===== src/rtl/led_sequencer.sv =====
// led_sequencer: CPU-programmable LED pattern engine (static, blink, rotate) with tick-based stepping.
module led_sequencer #(
  parameter int TICK_DIV = 100000
) (
  input  logic        clk_i,
  input  logic        rst_i,
  input  logic        we_i,
  input  logic [1:0]  addr_i,
  input  logic [31:0] data_i,
  output logic [31:0] data_o,
  output logic        we_leds_o,
  output logic [31:0] leds_data_o
);
  typedef enum logic [1:0] {IDLE, LOAD, WAIT, STEP} state_t;
  localparam logic [23:0] PRESC_MAX = 24'(TICK_DIV - 1);
  state_t      state_q, state_d;
  logic [2:0]  ctrl_q, ctrl_d;
  logic [15:0] pattern_q, pattern_d;
  logic [15:0] period_q, period_d;
  logic [15:0] step_q, step_d;
  logic [23:0] presc_q, presc_d;
  logic [15:0] pcnt_q, pcnt_d;
  logic        phase_q, phase_d;
  logic [15:0] work_q, work_d;
  logic        we_leds_q, we_leds_d;
  logic [15:0] leds_q, leds_d;
  logic        wr_ctrl, wr_pat, wr_per, pcnt_last;
  logic [15:0] eff_period, step_val;
  logic        unused_bits;
  assign unused_bits = ^data_i[31:16];
  assign wr_ctrl = we_i && addr_i == 2'd0;
  assign wr_pat = we_i && addr_i == 2'd1;
  assign wr_per = we_i && addr_i == 2'd2;
  assign eff_period = period_q == 16'd0 ? 16'd1 : period_q;
  assign pcnt_last = {1'b0, pcnt_q} + 17'd1 == {1'b0, eff_period};
  // BLINK shows PATTERN when the toggled phase returns to 0, i.e. the current phase is 1
  assign step_val = ctrl_q[1:0] == 2'd0 ? pattern_q :
                    ctrl_q[1:0] == 2'd1 ? (phase_q ? pattern_q : 16'h0000) :
                    ctrl_q[1:0] == 2'd2 ? {work_q[14:0], work_q[15]} :
                                          {work_q[0], work_q[15:1]};
  assign data_o = addr_i == 2'd0 ? {29'd0, ctrl_q} :
                  addr_i == 2'd1 ? {16'd0, pattern_q} :
                  addr_i == 2'd2 ? {16'd0, period_q} :
                                   {15'd0, state_q != IDLE, step_q};
  assign we_leds_o = we_leds_q;
  assign leds_data_o = {16'h0000, leds_q};
  always_comb begin
    state_d = state_q;
    ctrl_d = wr_ctrl ? data_i[2:0] : ctrl_q;
    pattern_d = wr_pat ? data_i[15:0] : pattern_q;
    period_d = wr_per ? data_i[15:0] : period_q;
    step_d = step_q;
    presc_d = presc_q;
    pcnt_d = pcnt_q;
    phase_d = phase_q;
    work_d = work_q;
    we_leds_d = 1'b0;
    leds_d = leds_q;
    case (state_q)
      IDLE: begin
        if (wr_pat) begin
          we_leds_d = 1'b1;
          leds_d = data_i[15:0];
        end
        if (wr_ctrl && data_i[2]) state_d = LOAD;
      end
      LOAD: begin
        work_d = pattern_q;
        phase_d = 1'b0;
        presc_d = '0;
        pcnt_d = '0;
        step_d = '0;
        we_leds_d = 1'b1;
        leds_d = pattern_q;
        state_d = WAIT;
      end
      WAIT: begin
        presc_d = presc_q == PRESC_MAX ? 24'd0 : presc_q + 24'd1;
        if (presc_q == PRESC_MAX) begin
          pcnt_d = pcnt_last ? 16'd0 : pcnt_q + 16'd1;
          state_d = pcnt_last ? STEP : WAIT;
        end
      end
      default: begin
        phase_d = ctrl_q[1:0] == 2'd1 ? ~phase_q : phase_q;
        work_d = step_val;
        we_leds_d = 1'b1;
        leds_d = step_val;
        step_d = step_q + 16'd1;
        state_d = WAIT;
      end
    endcase
    if (wr_per) begin
      presc_d = '0;
      pcnt_d = '0;
    end
    if (wr_ctrl && !data_i[2] && state_q != IDLE) begin
      state_d = IDLE;
      we_leds_d = 1'b1;
      leds_d = pattern_q;
    end
  end
  always_ff @(posedge clk_i) begin
    if (rst_i) begin
      state_q <= IDLE;
      ctrl_q <= '0;
      pattern_q <= '0;
      period_q <= 16'd1;
      step_q <= '0;
      presc_q <= '0;
      pcnt_q <= '0;
      phase_q <= 1'b0;
      work_q <= '0;
      we_leds_q <= 1'b0;
      leds_q <= '0;
    end else begin
      state_q <= state_d;
      ctrl_q <= ctrl_d;
      pattern_q <= pattern_d;
      period_q <= period_d;
      step_q <= step_d;
      presc_q <= presc_d;
      pcnt_q <= pcnt_d;
      phase_q <= phase_d;
      work_q <= work_d;
      we_leds_q <= we_leds_d;
      leds_q <= leds_d;
    end
  end
endmodule


===== config.mk =====
export PLATFORM = asap7
export DESIGN_NAME = led_sequencer
export DESIGN_NICKNAME = d
export VERILOG_FILES = /design/src/rtl/led_sequencer.sv
export SDC_FILE = /design/constraint.sdc
export NUM_CORES = 1
export LEC_CHECK = 0
export BUFFER_PORTS_ARGS = -buffer_cell BUFx2_ASAP7_75t_R
export CORE_ASPECT_RATIO = 0.75
export CORE_MARGIN = 1
export CORE_UTILIZATION = 55
export CORNER = TC
export DETAILED_ROUTE_END_ITERATION = 8
export HOLD_SLACK_MARGIN = 10.0
export PLACE_DENSITY = 0.77
export SLEW_MARGIN = 20
export SYNTH_ARGS = -nofsm -noshare
export SYNTH_HDL_FRONTEND = slang
export SYNTH_SLANG_ARGS = --single-unit

===== constraint.sdc =====
# times in ps, capacitances in fF
create_clock -name clk_i -period 430 [get_ports clk_i]
set_clock_uncertainty 10 [all_clocks]
set_input_delay 21.5 -clock clk_i [delete_from_list [all_inputs] [get_ports clk_i]]
set_output_delay 21.5 -clock clk_i [all_outputs]
set_load 2 [all_outputs]

==> flow_summary.json, run 1 <==
{
  "clk_pin_slew_worst_paths_ps": 16,
  "synth-xor-area-share_pct": 4.185,
  "syn_to_final_growth_pct": 14.15,
  "path_class": "reg2reg",
  "synth_seq_cells": 127,
  "power_leakage_nw": 122.5,
  "die_w_um": 18.41,
  "drive_gt1_share_pct": 38.98,
  "grtUsageTotal_pct": 11.22,
  "core_area_sq_um": 198.8,
  "drt_iter0_markers": 272,
  "crit_required_ps": 495,
  "grt_max_degree": 69,
  "numCtsBuffers": 17,
  "ant_nets": 0,
  "whs_ps": 14.25,
  "whs_path_depth": 5,
  "fp-row-count": 45,
  "dieArea_sq_um": 263.5,
  "avgSynthCellArea_sq_um": 0.1199,
  "wl_per_cell_um": 2.150,
  "portBuffers": 54,
  "endpoint_kind": "flip-flop",
  "setup_tns_ps": 0,
  "viasPerCell": 7.763,
  "die_h_um": 14.31,
  "cts_max_level": 4,
  "place_congestion": 0.5831,
  "synth_top_area_share_pct": 33.32,
  "period_share_pct": 93.70,
  "ys_seq_area_share_pct": 33.32,
  "initial_core_util_pct": 55.91,
  "ios": 102,
  "first_pass_iters": 4,
  "clkLatencyLatePin_ps": 85,
  "antenna_cells": 0,
  "synthCells": 927,
  "ff2ff_path_depth": 9,
  "vias": 8904,
  "drc": 0,
  "yosys-top-cells-area": "DFFHQNx1, OA211x2, NAND2x1",
  "slew_violations": 0,
  "synth_fa_ha_area_share_pct": 0,
  "cts_tree": "done",
  "clockBufferDepth": 2,
  "status": "completed",
  "min_path_type": "in2reg",
  "arrival_ps": 468,
  "synth_simple_gate_area_share_pct": 26.03,
  "cts_root_buf": "BUFx4",
  "yosys-top-cells-count": "DFFHQNx1, NAND2x1, INVx1, OA211x2, BUFx2",
  "grt_pass1_vias": 7724,
  "cts_resized": 0,
  "holdBufCountCts": 72,
  "setup_viol": 0,
  "vdd_drop_max_mv": 5.161,
  "worstPathMaxFanout": 10,
  "maxCapViolCount": 0,
  "finalCriticalPeriod_ps": 402.9,
  "ys_warn_count": 1,
  "synth_cell_types": 30,
  "cts.sinks": 127,
  "synth_compound_area_share_pct": 26.00,
  "r2r_setup_slack_ps": 27,
  "clock.fmax_ghz": 2.482,
  "hpwl_um": 1699,
  "fill_cells": 974,
  "hold_viol": 0,
  "grt_overflow": 0,
  "synth_most_common_cell": "DFFHQNx1",
  "rsz0062_at_grt": "no",
  "routed_wl_um": 2466,
  "cp-start-kind": "flip-flop",
  "power_density_nw_per_um2": 7782,
  "post-cts-setup-buffer-count": 0,
  "fin_nets": 1081,
  "yosysTopAreaCell": "DFFHQNx1",
  "grt_pass1_wl_um": 3859,
  "synth_comb_area_leader": "simple AND/OR/NAND/NOR gates",
  "netlist_area_sq_um": 111.1,
  "tightest_slew_ps": 169.2,
  "ys_async_sr_fraction_pct": 0,
  "relSlewSlack_pct": 47.12,
  "synthFlopType": "DFFHQNx1"
}
path summary, 6_finish.rpt:
check | to | start
setup / recovery | pcnt_q[2] | pcnt_q[9]
setup reg to reg | pcnt_q[2] | pcnt_q[9]
hold reg to reg | pcnt_q[6] | pcnt_q[6]
hold / removal | period_q[15] | data_i[15]
where the power goes:
group | switching [mW] | internal, mW
logic | 0.0790 | 0.0737
registers | 0.0140 | 0.371
clock network | 0.159 | 0.290
total | 0.253 | 0.735
per-stage QoR:
stage          utilization (%)  power [mW]  area, sq um  cells  setup slack [ps]
2_1_floorplan                -      0.5141        112.5    957             19.23
3_3_place_gp             57.84      0.5347        115.0   1042             37.17
3_5_place_dp             57.84      0.5355        115.0   1042             32.39
4_1_cts                  63.78      0.9861        126.8   1146             28.67
5_1_grt                  63.82       1.007        126.9   1147             19.29
6_report                 63.82      0.9873        126.9   1147             27.08
final cells by class:
type | count | area (sq um) | area share (%)
clock inverter | 7 | 0.8019 | 0.6320
timing repair buffer | 165 | 12.70 | 10.01
inverter | 94 | 4.112 | 3.241
clock buffer | 25 | 5.759 | 4.539
tie | 31 | 1.356 | 1.069
sequential | 127 | 37.05 | 29.20
tap | 90 | 2.624 | 2.068
multi-input combinational | 608 | 62.48 | 49.24
critical path, cell delays in order, from the launching register on:
cell and delay [ps]:
DFFHQNx1 65, OR4x1 51, OR4x1 46, BUFx3 28, OR3x1 36, XNOR2x2 32
AND5x2 42, AO21x1 27, BUFx3 32, OAI22x1 17
cell usage in the layout (no fill, tap or decap), types with 12 or more instances in the layout:
master | netlist | routed
BUFx2 | 91 | 127
DFFHQNx1 | 127 | 126
NAND2x1 | 100 | 100
INVx1 | 94 | 94
OA211x2 | 94 | 94
AO21x1 | 82 | 82
AND2x2 | 42 | 42
OR3x1 | 42 | 42
AND3x1 | 38 | 38
BUFx3 | 0 | 36
TIELOx1 | 1 | 31
OR4x1 | 26 | 26
OA21x2 | 25 | 25
OR2x2 | 23 | 23
OAI22x1 | 22 | 22
NOR2x1 | 20 | 20
BUFx10 | 0 | 18
XNOR2x2 | 17 | 17
XOR2x2 | 12 | 12
sequential cells by signal (all words and copies together) (netlist names):
name / count
pattern_q: 16
ctrl_q: 3
presc_q: 24
period_q: 16
pcnt_q: 16
state_q: 2
leds_q: 16
phase_q: 1
we_leds_o: 1
step_q: 16
work_q: 16
metal layers:
layer	vias to the layer above	track usage, %	routed length (um)
M5	0	2.326	55
M2	4755	28.54	990
M6	0	0	0
M7	-	0	0
M3	670	20.48	1120
M1	3402	-	-
M4	77	3.479	299
cells by family after synthesis:
kind of cell / after synthesis
AOI/OAI and AO/OA: 262
buffers and inverters: 191
xor gates and xnor gates: 29
and+or+nand+nor: 317
DFF: 127
other: 1
Note: power is estimated with default switching activity, not from simulation.
==> run 2: changes to the inputs <==
CELL_PAD_IN_SITES_DETAIL_PLACEMENT = 2   (was not set)
CELL_PAD_IN_SITES_GLOBAL_PLACEMENT = 2   (was not set)
CORE_UTILIZATION = 38   (was 55)
PLACE_DENSITY = not set   (was 0.77)
PLACE_DENSITY_LB_ADDON = 0.1   (was not set)
==> flow_summary.json, run 2 (synthesis gave the netlist of run 1 again) <==
{
  "vdd_drop_max_mv": 2.226,
  "cts.sinks": 127,
  "grt_pass1_vias": 8745,
  "holdBufCountCts": 73,
  "grt_max_degree": 69,
  "grt_pass1_wl_um": 4771,
  "setup_viol": 0,
  "drt_iter0_markers": 169,
  "use_m2_pct": 24.90,
  "syn_to_final_growth_pct": 13.32,
  "whs_ps": 14.18,
  "drc": 0,
  "clkLatencyLatePin_ps": 85,
  "wl_m4_um": 181,
  "relSlewSlack_pct": 42.80,
  "vias": 8951,
  "rsz0062_at_grt": "no",
  "power_switching_uw": 242.4,
  "largest_reg_flops": 24,
  "portBuffers": 54,
  "utilization_pct": 43.83,
  "period_share_pct": 96.90,
  "arrival_ps": 480,
  "drt-m2-wl_um": 1371,
  "tightest_slew_ps": 183.0,
  "numCtsBuffers": 17,
  "ios": 102,
  "p_comb_share_pct": 17.0,
  "min_path_type": "in2reg",
  "setup_tns_ps": 0,
  "post-cts-setup-buffer-count": 0,
  "power_density_nw_per_um2": 7288,
  "grt_overflow": 0,
  "crit_required_ps": 493,
  "endpoint_kind": "flip-flop",
  "pre_cts_ws_ps": 24.10,
  "maxCapViolCount": 0,
  "path_class": "reg2reg",
  "worst_slack_ps": 13.32,
  "postPlaceCellArea_sq_um": 115.5,
  "core_area_sq_um": 287.4,
  "power_uw": 917.8,
  "die_h_um": 16.81,
  "wl_per_cell_um": 2.651,
  "final_cells": 1165,
  "top_register": "presc_q",
  "internal-power_uw": 675.4,
  "final_common_cell": "BUFx2",
  "initial_core_util_pct": 38.68,
  "r2r_setup_slack_ps": 13,
  "status": "completed",
  "clock.fmax_ghz": 2.400,
  "die_w_um": 21.75,
  "antenna_cells": 0,
  "cts_resized": 0,
  "hold_viol": 0,
  "first_pass_iters": 4,
  "fp-row-count": 54,
  "grtUsageTotal_pct": 10.24,
  "cts_tree": "done",
  "final_cell_area_sq_um": 125.9,
  "hpwl_um": 2165,
  "p_seq_share_pct": 42.0,
  "finalCriticalPeriod_ps": 416.7,
  "clockPowerShare_pct": 41.0,
  "clockBufferDepth": 2,
  "gr-usage-m4_pct": 2.267,
  "worstPathMaxFanout": 10,
  "clk_pin_slew_worst_paths_ps": 15,
  "fin_nets": 1081,
  "viasPerCell": 7.683,
  "routed_wl_um": 3088,
  "layout_common_cells": "BUFx2, DFFHQNx1, NAND2x1, INVx1, OA211x2",
  "p_sw_share_pct": 26.40,
  "drive_gt1_share_pct": 38.98,
  "dieArea_sq_um": 365.6,
  "power_leakage_nw": 120.3,
  "m3_wirelength_um": 1464,
  "fill_cells": 1886,
  "ant_nets": 0,
  "top_usage_layer": "M2",
  "cts_max_level": 4,
  "place_congestion": 0.5685,
  "cts_root_buf": "BUFx4",
  "slew_violations": 0,
  "placedCellCount": 1060,
  "use_m3_pct": 20.47,
  "cp-start-kind": "flip-flop"
}
==> run 2: cell types whose count changed in the layout (fill, tap and decap cells not counted), sizes merged <==
cell / change
BUF: +5
INV: -4
CKINVDC: -1
==> run 2: worst paths after layout <==
check,startpoint,end,cells past startpoint
worst max-delay path,pcnt_q[3],pcnt_q[9],9
worst min-delay path,rst_i,state_q[1],6
worst max register to register,pcnt_q[3],pcnt_q[9],9
worst min register to register,ctrl_q[2],ctrl_q[2],2
==> run 2: worst max-delay path, cell delays in order (launching register included) <==
cell,delay (ps)
DFFHQNx1,54
OR4x1,62
OR4x1,48
BUFx3,28
OR3x1,37
XNOR2x2,33
AND5x2,44
AO21x1,30
BUFx3,36
OAI22x1,17
==> run 2: metal layers <==
layer	up-vias	share of wire (%)
M1	3402	-
M2	5106	44
M3	374	47
M4	69	5.9
M5	0	2.3
M6	0	0
M7	-	0
==> run 2: final cells by class <==
type,count,area (sq um),area share [%]
Clock buffer,30,5.016,3.982
Tap cell,108,3.149,2.501
Tie cell,31,1.356,1.077
Multi-Input combinational cell,608,62.48,49.61
Inverter,94,4.112,3.265
Sequential cell,127,37.05,29.42
Timing Repair Buffer,165,12.64,10.04
Clock inverter,2,0.1458,0.1158
==> run 2: power groups by stage <==
stage | clock, mW | sequential, mW | combinational, mW
after floorplan | 0 | 0.393 | 0.122
after global placement | 0 | 0.396 | 0.142
after detailed placement | 0 | 0.396 | 0.144
after CTS | 0.378 | 0.386 | 0.156
after global routing | 0.389 | 0.386 | 0.164
final | 0.376 | 0.385 | 0.156
==> run 3: changes to the inputs <==
ABC_AREA = 1   (was not set)
CAP_MARGIN = 20   (was not set)
==> flow_summary.json, run 3 <==
{
  "vdd_drop_max_mv": 2.797,
  "largest_reg_flops": 24,
  "internal-power_uw": 789.6,
  "rsz0062_at_grt": "no",
  "endpoint_kind": "flip-flop",
  "initial_core_util_pct": 38.41,
  "power_leakage_nw": 122.4,
  "clock.fmax_ghz": 2.527,
  "regArea_sq_um": 37.03,
  "die_w_um": 22.34,
  "synth_seq_cells": 127,
  "die_h_um": 17.25,
  "cp-start-kind": "flip-flop",
  "final_cells": 1286,
  "grt_max_degree": 34,
  "grt_pass1_vias": 8838,
  "cts_max_level": 4,
  "viasPerCell": 7.119,
  "portBuffers": 54,
  "maxCapViolCount": 0,
  "routed_wl_um": 3166,
  "post-cts-setup-buffer-count": 0,
  "clkLatencyLatePin_ps": 86,
  "place_congestion": 0.5494,
  "ys_seq_area_share_pct": 31.41,
  "avgSynthCellArea_sq_um": 0.1145,
  "fill_cells": 2091,
  "clockBufferDepth": 2,
  "clockPowerShare_pct": 35.2,
  "core_area_sq_um": 307.0,
  "setup_viol": 0,
  "netlist_area_sq_um": 117.9,
  "relSlewSlack_pct": 57.49,
  "clk_pin_slew_worst_paths_ps": 16,
  "crit_start": "pcnt_q[4]",
  "setup_tns_ps": 0,
  "utilization_pct": 43.77,
  "crit_required_ps": 490,
  "drive_gt1_share_pct": 34.50,
  "p_comb_share_pct": 27.3,
  "syn_to_final_growth_pct": 13.96,
  "synthFlopType": "DFFHQNx1",
  "layout_common_cells": "INVx1, BUFx2, DFFHQNx1, NAND2x1, OA21x2",
  "slew_violations": 0,
  "min_path_type": "in2reg",
  "path_class": "reg2reg",
  "first_pass_iters": 3,
  "path_buf_inv": 2,
  "p_seq_share_pct": 37.4,
  "final_common_cell": "INVx1",
  "yosys-top-cells-count": "INVx1, DFFHQNx1, NAND2x1",
  "yosys-top-cells-area": "DFFHQNx1, NAND2x1, OA21x2",
  "grt_pass1_wl_um": 4833,
  "cts_resized": 0,
  "vias": 9155,
  "cpPeakStageDelay_ps": 75,
  "multiInputGateArea_sq_um": 67.64,
  "grtUsageTotal_pct": 9.986,
  "p_sw_share_pct": 31.85,
  "yosysTopAreaCell": "DFFHQNx1",
  "drt_iter0_markers": 145,
  "ys_async_sr_fraction_pct": 0,
  "antenna_cells": 0,
  "grt_overflow": 0,
  "synth_cell_types": 34,
  "ant_nets": 0,
  "tightest_slew_ps": 136.0,
  "synth_top_area_share_pct": 31.41,
  "placedCellCount": 1169,
  "ios": 102,
  "period_share_pct": 92.03,
  "top_register": "presc_q",
  "r2r-start": "pcnt_q[4]",
  "crit_top_cell": "NAND2x1",
  "wl_per_cell_um": 2.462,
  "hold_start": "data_i[8]",
  "fp-row-count": 56,
  "cts.sinks": 127,
  "power_switching_uw": 369.0,
  "ys_warn_count": 1,
  "fin_nets": 1198,
  "cts_root_buf": "BUFx4",
  "synthCells": 1030,
  "status": "completed",
  "crit_family": "simple AND/OR/NAND/NOR gates",
  "finalCriticalPeriod_ps": 395.7,
  "hpwl_um": 2292,
  "arrival_ps": 455,
  "critical-path-slowest-cell": "DFFHQNx1",
  "synth_most_common_cell": "INVx1",
  "numCtsBuffers": 17,
  "cts_tree": "done",
  "dieArea_sq_um": 385.4,
  "hold_viol": 0,
  "path_cells": "NOR2x2 -> NAND2x1 -> INVx1 -> NAND2x2 -> NAND2x1 -> NOR2x1 -> NOR2x1 -> NAND2x1 -> NOR2x1 -> NAND2x1 -> NOR2x1 -> AOI21x1 -> BUFx6f -> NAND2x1 -> AOI21x1",
  "worstPathMaxFanout": 14,
  "drc": 0,
  "power_density_nw_per_um2": 8623
}
-- run 3: worst paths after layout --
| path | to | slack [ps] | depth (start not counted) |
|---|---|---|---|
| setup / recovery | pcnt_q[11] | 34 | 15 |
| hold / removal | period_q[8] | 17 | 5 |
| setup reg to reg | pcnt_q[11] | 34 | 15 |
| hold reg to reg | step_q[5] | 43 | 1 |
-- run 3: what timing repair did --
item	in CTS	in global routing
endpoints found under the hold margin	58	0
hold buffers	85	0
setup endpoints to repair	0	0
-- run 3: final cells by class --
type,instances,share of cell area [%]
multi-input cells,659,50.34
flip-flops and latches,127,27.56
repair buffers,163,9.147
inverters,162,5.317
clock buffers,27,3.906
well taps,112,2.431
tie cells,31,1.009
clock inverters,5,0.2930
-- run 3: through the flow --
step	hold WS, ps	area, sq um	setup slack [ps]	power [mW]
after floorplan	22.34	119.2	31.54	0.6976
after global placement	40.30	122.5	38.00	0.7482
after detailed placement	40.52	122.5	32.23	0.7496
after CTS	11.84	134.4	33.21	1.165
after global routing	12.01	134.4	13.13	1.196
final	16.59	134.4	34.26	1.159
-- run 3: power by group through the flow --
stage	sequential [mW]	combinational [mW]	clock, mW
after global placement	0.445	0.303	0
after CTS	0.434	0.318	0.412
after floorplan	0.438	0.259	0
final	0.434	0.317	0.408
after detailed placement	0.445	0.305	0
after global routing	0.435	0.335	0.426
-- run 3: kinds of logic after synthesis --
group | share of synthesized area (%)
other | 0.03710
DFF | 31.41
xor gates and xnor gates | 1.496
buffers and inverters | 11.19
and+or+nand+nor | 25.98
AOI/OAI and AO/OA | 29.89
-- run 3: layer usage --
| layer | vias up | GRT usage (%) | routed length [um] |
|---|---|---|---|
| M1 | 3584 | - | - |
| M2 | 5222 | 26.44 | 1561 |
| M3 | 280 | 18.09 | 1397 |
| M4 | 69 | 2.380 | 150 |
| M5 | 0 | 1.891 | 57 |
| M6 | 0 | 0 | 0 |
| M7 | - | 0 | 0 |
-- run 3: worst min-delay path: cells and delay by family --
kind	cells	cell delay (ps)
AO/OA/AOI/OAI	1	30
buffers and inverters	4	73
